$ cat src/rtl/rv32i_pkg.sv
// Shared RV32I control definitions: FSM state encoding, mux selects, trap causes,
// opcode constants and the one-hot opcode-class flag bundle from rv32i_decode.
package rv32i_pkg;

  localparam int unsigned MEM_TIMEOUT_DEF = 16;
  localparam int unsigned CNT_W_DEF       = 5;

  typedef enum logic [2:0] {
    ST_FETCH     = 3'd0,
    ST_DECODE    = 3'd1,
    ST_EXECUTE   = 3'd2,
    ST_MEMORY    = 3'd3,
    ST_WRITEBACK = 3'd4,
    ST_TRAP      = 3'd5
  } state_e;

  localparam logic [1:0] PC_SEL_PLUS4  = 2'd0;
  localparam logic [1:0] PC_SEL_BRANCH = 2'd1;
  localparam logic [1:0] PC_SEL_JALR   = 2'd2;

  localparam logic [1:0] WB_SEL_ALU = 2'd0;
  localparam logic [1:0] WB_SEL_MEM = 2'd1;
  localparam logic [1:0] WB_SEL_PC4 = 2'd2;
  localparam logic [1:0] WB_SEL_IMM = 2'd3;

  localparam logic [1:0] TRAP_NONE     = 2'd0;
  localparam logic [1:0] TRAP_ILLEGAL  = 2'd1;
  localparam logic [1:0] TRAP_FETCH_TO = 2'd2;
  localparam logic [1:0] TRAP_MEM_TO   = 2'd3;

  localparam logic [6:0] OPC_BRANCH = 7'h63;
  localparam logic [6:0] OPC_OP     = 7'h33;
  localparam logic [6:0] OPC_JALR   = 7'h67;
  localparam logic [6:0] OPC_JAL    = 7'h6f;
  localparam logic [6:0] OPC_LUI    = 7'h37;
  localparam logic [6:0] OPC_AUIPC  = 7'h17;
  localparam logic [6:0] OPC_OP_IMM = 7'h13;
  localparam logic [6:0] OPC_LOAD   = 7'h03;
  localparam logic [6:0] OPC_STORE  = 7'h23;
  localparam logic [6:0] OPC_FENCE  = 7'h0f;

  typedef struct packed {
    logic branch;
    logic r_alu;
    logic jalr;
    logic jal;
    logic lui;
    logic auipc;
    logic i_alu;
    logic load;
    logic store;
    logic fence;
  } op_flags_t;

  // A legal instruction raises exactly one opcode-class flag.
  function automatic logic is_one_hot(input op_flags_t f);
    return $countones(f) == 1;
  endfunction

endpackage

$ cat src/rtl/rv32i_wait_timer.sv
// Wait-cycle counter for memory handshakes; flags expiry on the last permitted cycle.
module rv32i_wait_timer #(
  parameter int unsigned LIMIT = 16,
  parameter int unsigned CNT_W = 5
) (
  input  logic clock,
  input  logic reset_n,
  input  logic clear_i,
  input  logic enable_i,
  output logic expired_o
);

  logic [CNT_W-1:0] count_q, count_d;

  always_ff @(posedge clock) begin
    if (!reset_n) count_q <= '0;
    else          count_q <= count_d;
  end

  // Clear wins so that a state change always restarts the wait window.
  always_comb begin
    count_d = count_q;
    if (clear_i)       count_d = '0;
    else if (enable_i) count_d = count_q + CNT_W'(1);
  end

  assign expired_o = (count_q == CNT_W'(LIMIT - 1));

endmodule

$ cat src/rtl/rv32i_control_fsm.sv
// Multi-cycle sequencer for the minimum RV32I core: fetch/decode/execute/memory/writeback
// strobes decoded from the current state, plus sticky trap on illegal opcode or timeout.
module rv32i_control_fsm
  import rv32i_pkg::*;
#(
  parameter int unsigned MEM_TIMEOUT = MEM_TIMEOUT_DEF,
  parameter int unsigned CNT_W       = CNT_W_DEF
) (
  input  logic       clock,
  input  logic       reset_n,
  input  logic       instr_ready,
  input  logic       branch_type,
  input  logic       register_type_alu,
  input  logic       integer_type_jump,
  input  logic       jump_type,
  input  logic       unconditional_type_load,
  input  logic       unconditional_type_add,
  input  logic       integer_type_alu,
  input  logic       integer_type_load,
  input  logic       store_type,
  input  logic       fence_type,
  input  logic       branch_taken,
  input  logic       mem_ready,
  output logic       instr_req,
  output logic       ir_load,
  output logic       alu_src_a_pc,
  output logic       alu_src_b_imm,
  output logic       mem_req,
  output logic       mem_we,
  output logic       reg_write,
  output logic [1:0] wb_sel,
  output logic       pc_write,
  output logic [1:0] pc_sel,
  output logic       retire,
  output logic       trap,
  output logic [1:0] trap_cause
);

  op_flags_t  flags;
  state_e     state_q, state_d;
  logic       is_store_q, is_store_d;
  logic       trap_q, trap_d;
  logic [1:0] cause_q, cause_d;
  logic       tmr_clear, tmr_en, tmr_expired;
  logic       legal, a_pc_sel, b_imm_sel;

  assign flags = {branch_type, register_type_alu, integer_type_jump, jump_type,
                  unconditional_type_load, unconditional_type_add, integer_type_alu,
                  integer_type_load, store_type, fence_type};

  assign legal     = is_one_hot(flags);
  assign a_pc_sel  = flags.auipc | flags.branch | flags.jal;
  assign b_imm_sel = flags.i_alu | flags.auipc | flags.load | flags.store |
                     flags.branch | flags.jal | flags.jalr;

  rv32i_wait_timer #(
    .LIMIT (MEM_TIMEOUT),
    .CNT_W (CNT_W)
  ) u_wait_timer (
    .clock     (clock),
    .reset_n   (reset_n),
    .clear_i   (tmr_clear),
    .enable_i  (tmr_en),
    .expired_o (tmr_expired)
  );

  always_ff @(posedge clock) begin
    if (!reset_n) begin
      state_q    <= ST_FETCH;
      is_store_q <= 1'b0;
      trap_q     <= 1'b0;
      cause_q    <= TRAP_NONE;
    end else begin
      state_q    <= state_d;
      is_store_q <= is_store_d;
      trap_q     <= trap_d;
      cause_q    <= cause_d;
    end
  end

  always_comb begin
    state_d       = state_q;
    is_store_d    = is_store_q;
    trap_d        = trap_q;
    cause_d       = cause_q;
    tmr_en        = 1'b0;
    instr_req     = 1'b0;
    ir_load       = 1'b0;
    alu_src_a_pc  = 1'b0;
    alu_src_b_imm = 1'b0;
    mem_req       = 1'b0;
    mem_we        = 1'b0;
    reg_write     = 1'b0;
    wb_sel        = WB_SEL_ALU;
    pc_write      = 1'b0;
    pc_sel        = PC_SEL_PLUS4;
    retire        = 1'b0;

    case (state_q)
      ST_FETCH: begin
        instr_req = 1'b1;
        if (instr_ready) begin
          ir_load = 1'b1;
          state_d = ST_DECODE;
        end else begin
          tmr_en = 1'b1;
          if (tmr_expired) begin
            state_d = ST_TRAP;
            trap_d  = 1'b1;
            cause_d = TRAP_FETCH_TO;
          end
        end
      end
      ST_DECODE: state_d = ST_EXECUTE;
      ST_EXECUTE: begin
        is_store_d = flags.store;
        if (!legal) begin
          state_d = ST_TRAP;
          trap_d  = 1'b1;
          cause_d = TRAP_ILLEGAL;
        end else begin
          alu_src_a_pc  = a_pc_sel;
          alu_src_b_imm = b_imm_sel;
          if (flags.load || flags.store) begin
            state_d = ST_MEMORY;
          end else if (flags.branch || flags.fence) begin
            pc_write = 1'b1;
            pc_sel   = (flags.branch && branch_taken) ? PC_SEL_BRANCH : PC_SEL_PLUS4;
            retire   = 1'b1;
            state_d  = ST_FETCH;
          end else if (flags.jal || flags.jalr) begin
            reg_write = 1'b1;
            wb_sel    = WB_SEL_PC4;
            pc_write  = 1'b1;
            pc_sel    = flags.jalr ? PC_SEL_JALR : PC_SEL_BRANCH;
            retire    = 1'b1;
            state_d   = ST_FETCH;
          end else begin
            state_d = ST_WRITEBACK;
          end
        end
      end
      ST_MEMORY: begin
        mem_req       = 1'b1;
        mem_we        = is_store_q;
        alu_src_b_imm = 1'b1;
        if (mem_ready) begin
          if (is_store_q) begin
            pc_write = 1'b1;
            retire   = 1'b1;
            state_d  = ST_FETCH;
          end else begin
            state_d = ST_WRITEBACK;
          end
        end else begin
          tmr_en = 1'b1;
          if (tmr_expired) begin
            state_d = ST_TRAP;
            trap_d  = 1'b1;
            cause_d = TRAP_MEM_TO;
          end
        end
      end
      ST_WRITEBACK: begin
        alu_src_a_pc  = a_pc_sel;
        alu_src_b_imm = b_imm_sel;
        reg_write     = 1'b1;
        wb_sel        = flags.load ? WB_SEL_MEM : (flags.lui ? WB_SEL_IMM : WB_SEL_ALU);
        pc_write      = 1'b1;
        retire        = 1'b1;
        state_d       = ST_FETCH;
      end
      ST_TRAP: state_d = ST_TRAP;
      default: state_d = ST_FETCH;
    endcase

    tmr_clear = (state_d != state_q);

    // Everything reads as idle while reset is held.
    if (!reset_n) begin
      instr_req     = 1'b0;
      ir_load       = 1'b0;
      alu_src_a_pc  = 1'b0;
      alu_src_b_imm = 1'b0;
      mem_req       = 1'b0;
      mem_we        = 1'b0;
      reg_write     = 1'b0;
      wb_sel        = WB_SEL_ALU;
      pc_write      = 1'b0;
      pc_sel        = PC_SEL_PLUS4;
      retire        = 1'b0;
    end
  end

  assign trap       = trap_q & reset_n;
  assign trap_cause = reset_n ? cause_q : TRAP_NONE;

endmodule

$ cat config.mk
export PLATFORM = ihp-sg13g2
export DESIGN_NAME = rv32i_control_fsm
export DESIGN_NICKNAME = d
export VERILOG_FILES = /design/src/rtl/rv32i_pkg.sv /design/src/rtl/rv32i_wait_timer.sv /design/src/rtl/rv32i_control_fsm.sv
export SDC_FILE = /design/constraint.sdc
export NUM_CORES = 1
export LEC_CHECK = 0
export CAP_MARGIN = 20
export CORE_UTILIZATION = 48
export DETAILED_ROUTE_END_ITERATION = 8
export DONT_BUFFER_PORTS = 1
export SETUP_SLACK_MARGIN = 0.05
export SYNTH_ARGS = -nofsm -noshare
export SYNTH_HDL_FRONTEND = slang
export SYNTH_SLANG_ARGS = --single-unit
$ cat constraint.sdc
create_clock -name clock -period 2.4 [get_ports clock]
set_input_delay 0.24 -clock clock [delete_from_list [all_inputs] [get_ports clock]]
set_output_delay 0.24 -clock clock [all_outputs]
set_load 0.01 [all_outputs]
==> results of run 1 <==
## state kept, by name, indices dropped and copies added, names as in the netlist
| signal | cells |
|---|---|
| u_wait_timer.count_q | 5 |
| state_q | 3 |
| cause_q | 2 |
| is_store_q | 1 |
| trap_q | 1 |
## layer usage
metal | routed length, um | track usage (%) | vias to the layer above
Metal5 | 0 | 0 | -
Metal4 | 37 | 0 | 0
Metal3 | 1610 | 8.16 | 8
Metal2 | 2050 | 15.6 | 423
Metal1 | - | - | 538
## logic make-up (layout without fill, tap and decap cells)
kind of cell	count (synthesis)	count (layout)	synth area share [%]
XOR/XNOR	10	10	7.58
flip-flops	12	12	30.7
AO/OA/AOI/OAI	35	35	17.8
other	1	12	0.379
buffers and inverters	12	12	5.12
AND/OR/NAND/NOR	79	79	38.4
## path summary, 6_finish.rpt
kind / slack (ns) / cells past startpoint / endpoint
worst max-delay path: 0.83 / 5 / retire
worst min-delay path: 0.15 / 1 / state_q[1]
worst max register to register: 1.10 / 7 / u_wait_timer.count_q[4]
worst min register to register: 0.30 / 2 / cause_q[0]
## synthesized netlist by cell type
master / number / area [um2]
nor2_1: 18 / 131
o21ai_1: 16 / 145
nand2_1: 13 / 94.3
dfrbpq_1: 12 / 588
a21oi_1: 11 / 99.8
and2_1: 7 / 63.5
and3_1: 6 / 76.2
nand3b_1: 6 / 76.2
inv_1: 5 / 27.2
nor3_1: 5 / 45.4
xnor2_1: 5 / 72.6
xor2_1: 5 / 72.6
a22oi_1: 4 / 43.4
buf_1: 4 / 29.0
nand2b_1: 4 / 36.3
nand3_1: 4 / 36.3
nor2b_1: 4 / 36.3
nor4_1: 4 / 43.5
a21o_1: 3 / 38.1
nand4_1: 3 / 32.7
buf_2: 2 / 18.1
nor3_2: 2 / 32.7
or2_1: 2 / 18.1
a221oi_1: 1 / 14.5
buf_8: 1 / 23.6
or3_1: 1 / 12.7
tiehi: 1 / 7.26
## power breakdown
part / switching [mW] / internal (mW) / total [mW]
clock: 0.0384 / 0.0250 / 0.0635
combinational: 0.0360 / 0.0260 / 0.0620
sequential: 0.00418 / 0.280 / 0.284
total: 0.0785 / 0.331 / 0.409
## cell type report
class	instances	area [um2]	area share, %
Multi-Input combinational cell	124	1220	61.7
Tie cell	12	87.1	4.40
Sequential cell	12	588	29.7
Inverter	5	27.2	1.37
Timing Repair Buffer	4	29.0	1.47
Clock buffer	3	27.2	1.37
## per-stage QoR
step | utilization [%] | hold WS [ns]
6_report | 52.1 | 0.152
5_1_grt | 52.1 | 0.140
4_1_cts | 52.1 | 0.148
3_5_place_dp | 51.3 | 0.284
3_3_place_gp | 51.3 | 0.278
2_1_floorplan | - | 0.261
## worst max-delay path, cell delays in order, from the launching register on
cell and delay [ns]:
dfrbpq_1 0.24, inv_1 0.06, nor3_2 0.22, and3_1 0.18, nand3b_1 0.19, o21ai_1 0.28
==> metrics.cfg, run 1 <==
[outcome]
status = finished, final reports clean

[job]
timing.max_cap.violations = 0

[power]
leakage_nw = 119
p_per_area_nw_per_um2 = 207
power_mw = 0.409
vdd_drop_max_uv = 715

[sta]
hold_viol = 0
layout_setup_ws_ns = 0.834
fin_setup_tns_ns = 0
fanout_violations = 0
skew_ns = 0.00393
rsz0062_at_grt = no
worstMarginPinSlew_ns = 0.363
fin_crit_ns = 1.57
drv_slew = 0
fmax_mhz = 638
finalSetupViolations = 0
relSlewSlack_pct = 85.5
fin_crit_sh_pct = 65.3

[clock_network]
cts_tree = built
numCtsBuffers = 3
cts_resized = 0
cts_setup_buffers = 0
root_buffer = buf_2
cts_buffer_depth = 2
hold_buffers = 0
htreeDepth = 1
clock_latency_ns = 0.16
path_clk_slew_ns = 0.07
cts_sinks = 12

[grt]
grt_max_degree = 15
grt_overflow = 0
grt_pass1_wl_um = 6170
grt.total_usage_pct = 5.70
grt_pass1_vias = 993
antenna_found_initial = 0

[cells_and_area]
fin_nets = 177
diodes = 0
fin_cells = 160
finalInstanceArea_um2 = 1980
final_common_cell = nor2_1
layout-drive-gt1-share_pct = 3.13
area_growth_pct = 3.41
mostFrequentLayoutCells = nor2_1, o21ai_1, nand2_1, dfrbpq_1, tiehi
fill_cells = 229

[floorplanning]
coreArea_um2 = 3800
die_h_um = 98.2
start_util_pct = 50.3
ioPinCount = 31
rows = 16
tap_cells = 0
die_w_um = 98.2
die_area_um2 = 9630

[place]
pre_cts_ws_ns = 0.934
dpl-instance-area_um2 = 1950
port_buffers = 0
hpwl_um = 3130
gp_congestion = 0.519
dp.cells = 157

[logic_synthesis]
synth_area_per_cell_um2 = 12.8
yosysWarnings = 1
yosysSeqAreaShare_pct = 30.7
ys_types = 27
synth_cells = 149
ys_seq_elements = 12
synth_area_um2 = 1910

[critical_path]
critPathKind = reg2out
cp-startpoint = state_q[1]
cp_max_fo = 7
start_kind = flip-flop
worst_r2r_startpoint = state_q[0]
cp.required_ns = 2.16
endpoint_kind = primary output
crit_arrival_ns = 1.33

[drt]
drt_wl_total_um = 3690
routed_via_density = 6.06
drtPass1Iterations = 4
drtAntennaViolNets = 0
first_iter_violations = 64
avgRoutedWirePerCell_um = 23.1
vias = 969
drcViolationCount = 0

[worst_hold_path]
hold_path.class = in2reg
hp-start = reset_n

Power figures use the tool's default switching activity.
==> inputs of run 2 (changes only) <==
- clock period: 2.4 -> 1.45 ns (I/O delays scaled with it)
==> run 2 against run 1 <==
  * Die area did not move
  * Worst setup slack got worse by 0.69 ns
  * Worst hold slack got worse by 0.10 ns
  * Routed wire length rose by 3.9%
  * Register-to-register slack got worse by 0.87 ns
  * Clock power rose by 70%
  * Core utilization rose by 1.9 points
  * Via count rose by 9.7%
  * Critical endpoint unchanged
  * Largest cell class unchanged
==> metrics.cfg, run 2 (synthesis gave the netlist of run 1 again) <==
[clock_network]
hold_buffers = 0  ; unchanged
htreeDepth = 1  ; unchanged
clock_latency_ns = 0.17  ; about the same
numCtsBuffers = 3  ; unchanged
root_buffer = buf_2
cts_sinks = 12  ; unchanged
cts_tree = built
path_clk_slew_ns = 0.07  ; about the same
cts_buffer_depth = 2  ; unchanged

[cells_and_area]
regMostFlops = u_wait_timer.count_q
fill_cells = 230  ; +0.44%
largest_reg_flops = 5  ; unchanged
reg_top3 = u_wait_timer.count_q (5), state_q (3), cause_q (2)
layout-drive-gt1-share_pct = 7.78  ; +4.7 points
fin_nets = 184  ; +4.0%
mostFrequentLayoutCells = nor2_1, o21ai_1, nand2_1, tiehi, a21oi_1
final_common_cell = nor2_1
finalInstanceArea_um2 = 2050  ; +3.7%
diodes = 0  ; unchanged
area_growth_pct = 7.20

[drt]
routed_via_density = 6.37  ; +5.1%
wl_metal3_um = 1650  ; +2.7%
dr.max_layer_used = Metal4
vias = 1063  ; +9.7%
drtAntennaViolNets = 0  ; unchanged
avgRoutedWirePerCell_um = 23.0  ; -0.43%
drt_wl_total_um = 3840  ; +3.9%
drtPass1Iterations = 4  ; unchanged
drcViolationCount = 0  ; unchanged
first_iter_violations = 47  ; -27%
metal2Wirelength_um = 2010  ; -1.9%
wl_metal4_um = 177  ; +380%

[sta]
fmax_mhz = 768
finalSetupViolations = 0  ; unchanged
fanout_violations = 0  ; unchanged
fin_setup_tns_ns = 0  ; unchanged
fin_crit_ns = 1.30
rsz0062_at_grt = no
drv_slew = 0  ; unchanged
skew_ns = 0.00691  ; +0.00298 ns
hold_viol = 0  ; unchanged
fin_crit_sh_pct = 89.9
fin_hold_ws_ns = 0.0512  ; -0.100 ns
worstMarginPinSlew_ns = 0.361  ; -0.00196 ns
layout_setup_ws_ns = 0.147  ; -0.687 ns
relSlewSlack_pct = 85.6  ; about the same

[floorplanning]
die_area_um2 = 9630  ; unchanged
start_util_pct = 50.3  ; unchanged
die_w_um = 98.2  ; unchanged
rows = 16  ; unchanged
die_h_um = 98.2  ; unchanged
tap_cells = 0  ; unchanged
coreArea_um2 = 3800  ; unchanged
ioPinCount = 31  ; unchanged

[critical_path]
critPathCapture = retire
worst_r2r_startpoint = u_wait_timer.count_q[0]
worst_r2r_endpoint = cause_q[1]
start_kind = flip-flop
cp.required_ns = 1.31  ; -0.85 ns
critPathKind = reg2out
path_buf_inv = 2  ; +1
max_stage_delay_ns = 0.24  ; -0.04 ns
cp_cell_sequence = buf_2 > nand2_1 > nor3_2 > and2_2 > a21oi_1 > o21ai_1 > buf_2
critical_path_depth = 7  ; +2
r2r_cells = 6  ; -1
cp-startpoint = state_q[0]
path_common_cell = buf_2
cp_slowest_cell = dfrbpq_2
endpoint_kind = primary output
cpLargestDelayFamily = simple AND/OR/NAND/NOR gates
r2r_setup_slack_ns = 0.23  ; -0.87 ns
crit_arrival_ns = 1.16  ; -0.17 ns
cp_max_fo = 8  ; +1

[grt]
grt.total_usage_pct = 5.89  ; +0.19 points
antenna_found_initial = 0  ; unchanged
grt_pass1_wl_um = 6280  ; +1.8%
grt_overflow = 0  ; unchanged
grt_pass1_vias = 1069  ; +7.7%
grt_max_degree = 15  ; unchanged

[place]
dpl-instance-area_um2 = 1970  ; +0.84%
gp_congestion = 0.533  ; +2.9%
pre_cts_ws_ns = 0.212  ; -0.722 ns
port_buffers = 0  ; unchanged
hpwl_um = 3120  ; -0.34%

[power]
leakage_nw = 114  ; -4.0%
p_per_area_nw_per_um2 = 335  ; +62%
vdd_drop_max_uv = 1640  ; +130%

[worst_hold_path]
hold_path.class = in2reg

[job]
timing.max_cap.violations = 0  ; unchanged

[outcome]
status = finished, final reports clean

run 2: changes by cell type in the layout (fill, tap and decap cells not counted):
| cell | before | now |
|---|---|---|
| nor3_1 | 5 | 4 |
| buf_1 | 4 | 8 |
| and2_2 | 0 | 1 |
| nor2_2 | 0 | 1 |
| and2_1 | 7 | 6 |
| buf_2 | 3 | 6 |
| nor2_1 | 18 | 17 |
| dfrbpq_2 | 0 | 2 |
| dfrbpq_1 | 12 | 10 |
| nor3_2 | 2 | 3 |
run 2: cell type report:
type / count / area, um2 / area share [%]
clock buffers: 3 / 27.2 / 1.33
inverters: 5 / 27.2 / 1.33
tie cells: 12 / 87.1 / 4.24
multi-input cells: 124 / 1230 / 60.1
flip-flops and latches: 12 / 591 / 28.8
repair buffers: 11 / 85.3 / 4.16
run 2: power breakdown:
group	switching (mW)	internal [mW]
Clock	0.0664	0.0415
Sequential	0.00706	0.464
Combinational	0.0627	0.0461
run 2: metal layers:
layer	track usage, %	up-vias
Metal1	-	549
Metal2	15.6	476
Metal3	8.55	38
Metal4	0.415	0
Metal5	0	-
run 2: repair_timing:
item / in CTS / in global routing
setup buffers: 4 / 1
resized for setup: 2 / 5
endpoints found under the setup margin: 4 / 9
pin swaps: 1 / 3
run 2: metrics by stage:
stage	instances	utilization, %	power (mW)
CTS	166	53.3	0.687
floorplan	160	-	0.569
finish	167	54.0	0.688
global placement	159	51.8	0.579
detailed placement	159	51.8	0.581
global route	167	54.0	0.719
run 2: worst min path at each step:
stage                            end  cells past startpoint  startpoint  slack, ns
after floorplan           is_store_q                      2  store_type       0.25
after global placement    state_q[1]                      1     reset_n       0.24
after detailed placement  state_q[1]                      1     reset_n       0.24
after CTS                 state_q[1]                      1     reset_n       0.05
after global routing      state_q[1]                      1     reset_n       0.04
final                     state_q[1]                      1     reset_n       0.05
==> inputs of run 3 (changes only) <==
- ABC_AREA: default -> 1
- CTS_CLUSTER_SIZE: default -> 6
- clock period: 1.45 -> 1.5 ns (I/O delays scaled with it)
==> run 3 against run 2 <==
  * Worst hold slack improved by 0.012 ns
  * Clock-buffer cell count unchanged
  * Largest cell class unchanged
  * Sequential share of layout area decreased by 1.3 points
==> metrics.cfg, run 3 <==
[critical_path]
critPathKind = in2out
start_kind = input port
endpoint_kind = primary output
cp.required_ns = 1.35  ; +0.04 ns
cp_max_fo = 4  ; -4
crit_arrival_ns = 1.22  ; +0.06 ns

[cells_and_area]
regMostFlops = u_wait_timer.count_q
fin_nets = 213  ; +16%
fill_cells = 235  ; +2.2%
final_common_cell = nand2_1
diodes = 0  ; unchanged
layout-drive-gt1-share_pct = 15.8  ; +8.0 points
area_growth_pct = 12.9
reg_top3 = u_wait_timer.count_q (5), state_q (3), cause_q (2)
mostFrequentLayoutCells = nand2_1, inv_1, nor2_1, nand3_1, a21oi_1
largest_reg_flops = 5  ; unchanged

[floorplanning]
die_area_um2 = 9570  ; -0.67%
ioPinCount = 31  ; unchanged
die_h_um = 97.8  ; -0.34%
rows = 16  ; unchanged
coreArea_um2 = 3770  ; -0.76%
tap_cells = 0  ; unchanged
start_util_pct = 50.2  ; -0.14 points
die_w_um = 97.8  ; -0.34%

[drt]
avgRoutedWirePerCell_um = 19.6  ; -15%
wl_metal3_um = 1770  ; +7.2%
drcViolationCount = 0  ; unchanged
wl_metal4_um = 99  ; -44%
metal2Wirelength_um = 1980  ; -1.4%
routed_via_density = 5.63  ; -12%
vias = 1104  ; +3.9%
drtPass1Iterations = 4  ; unchanged
drt_wl_total_um = 3850  ; +0.31%
first_iter_violations = 47  ; unchanged
drtAntennaViolNets = 0  ; unchanged

[logic_synthesis]
ys_seq_elements = 12  ; unchanged
synth_area_um2 = 1890  ; -1.0%
synth_area_per_cell_um2 = 11.2  ; -13%
yosysSeqAreaShare_pct = 31.0  ; +0.32 points
synth_flop_cell = dfrbpq_1
ys_types = 25  ; -7.4%
synth_cells = 169  ; +13%
synth_top_area_share_pct = 31.0  ; +0.32 points
synth_top_cells_by_area = dfrbpq_1, nand2_1, nor2_1
yosysWarnings = 1  ; unchanged
synth_area_leader_cell = dfrbpq_1
synth_commonest_cells = inv_1, nand2_1, nor2_1

[clock_network]
clock_latency_ns = 0.17  ; about the same
hold_buffers = 0  ; unchanged
path_clk_slew_ns = 0.06  ; about the same
root_buffer = buf_2
cts_tree = built
cts_sinks = 12  ; unchanged
htreeDepth = 1  ; unchanged
numCtsBuffers = 3  ; unchanged
cts_buffer_depth = 2  ; unchanged

[grt]
grt_overflow = 0  ; unchanged
grt_pass1_vias = 1024  ; -4.2%
grt_max_degree = 9  ; -6
grt_pass1_wl_um = 5800  ; -7.6%
grt.total_usage_pct = 5.45  ; -0.44 points
antenna_found_initial = 0  ; unchanged

[sta]
relSlewSlack_pct = 89.3  ; +3.7 points
fin_setup_tns_ns = 0  ; unchanged
skew_ns = 0.000433  ; -0.00648 ns
fmax_mhz = 728
worstMarginPinSlew_ns = 0.268  ; -0.0933 ns
fin_crit_ns = 1.37
fin_crit_sh_pct = 91.6
fin_hold_ws_ns = 0.0634  ; +0.0122 ns
finalSetupViolations = 0  ; unchanged
drv_slew = 0  ; unchanged
rsz0062_at_grt = yes
fanout_violations = 0  ; unchanged
hold_viol = 0  ; unchanged

[outcome]
status = finished, final reports clean

[job]
timing.max_cap.violations = 0  ; unchanged

[place]
hpwl_um = 3150  ; +1.1%
gp_congestion = 0.452  ; -15%
port_buffers = 0  ; unchanged

[worst_hold_path]
hold_path.class = in2reg

[power]
leakage_nw = 106  ; -7.5%
vdd_drop_max_uv = 2990  ; +82%
p_per_area_nw_per_um2 = 327  ; -2.4%

-- run 3: cell types whose count changed in the layout (fill, tap and decap cells not counted), moves of 8 or more --
cell	previous run	this run
nand3_1	4	16
nand2_1	13	23
inv_1	5	22
nand2_2	0	10
o21ai_1	16	8
nor3_1	4	13
-- run 3: worst paths after layout --
| check | slack, ns | startpoint | end | cells after the start |
|---|---|---|---|---|
| worst max register to register | 0.16 | state_q[2] | u_wait_timer.count_q[3] | 8 |
| worst min register to register | 0.30 | cause_q[1] | cause_q[1] | 2 |
| worst max-delay path | 0.13 | register_type_alu | pc_sel[0] | 13 |
| worst min-delay path | 0.06 | reset_n | is_store_q | 2 |
-- run 3: layout make-up --
type / count / area, um2 / area share (%)
Clock buffer: 3 / 27.2 / 1.27
Inverter: 29 / 174 / 8.14
Multi-Input combinational cell: 126 / 1160 / 54.1
Sequential cell: 12 / 590 / 27.6
Tie cell: 12 / 87.1 / 4.07
Timing Repair Buffer: 14 / 103 / 4.83
-- run 3: through the flow --
stage                     worst slack [ns]  utilization [%]  cell area, um2  cells  total power, mW
after detailed placement             0.116             52.9            2000    183            0.592
after global routing                0.0195             56.7            2140    196            0.734
after floorplan                      0.193                -            1970    180            0.568
after CTS                           0.0582             53.8            2030    186            0.691
after global placement               0.132             52.9            2000    183            0.590
final                                0.127             56.7            2140    196            0.700
-- run 3: routing by layer --
metal | part of all wire [%] | global-route usage, % | vias to the layer above
Metal1 | - | - | 596
Metal2 | 51 | 12.7 | 491
Metal3 | 46 | 9.48 | 17
Metal4 | 2.6 | 0 | 0
Metal5 | 0 | 0 | -
-- run 3: logic make-up after synthesis --
logic type	count (synthesis)	share of synthesized area [%]
compound gates	25	12.6
xor+xnor	3	2.30
other cells	1	0.383
simple gates	98	44.3
buf+inv	30	9.39
flops	12	31.0
-- run 3: power breakdown --
part	total, mW	switching [mW]	internal, mW
combinational	0.131	0.0839	0.0472
clock	0.102	0.0623	0.0400
sequential	0.466	0.0107	0.455
-- run 3: worst max-delay path, stage by stage --
cell and delay (ns):
nand2_2 0.04, nand2_1 0.06, nor2b_2 0.06, nand2_2 0.05, nor2_2 0.06, nand3_1 0.09, nor2_2 0.08, nand2_2 0.06
nor2_2 0.07, nand2_2 0.08, nor2_2 0.09, nand3_1 0.14, o21ai_1 0.19
-- run 3: repair_timing --
item | 4_1_cts | 5_1_grt
pin swaps | 0 | 13
setup buffers | 0 | 10
resized for setup | 1 | 8
endpoints found under the setup margin | 6 | 11
hold endpoints to repair | 0 | 0
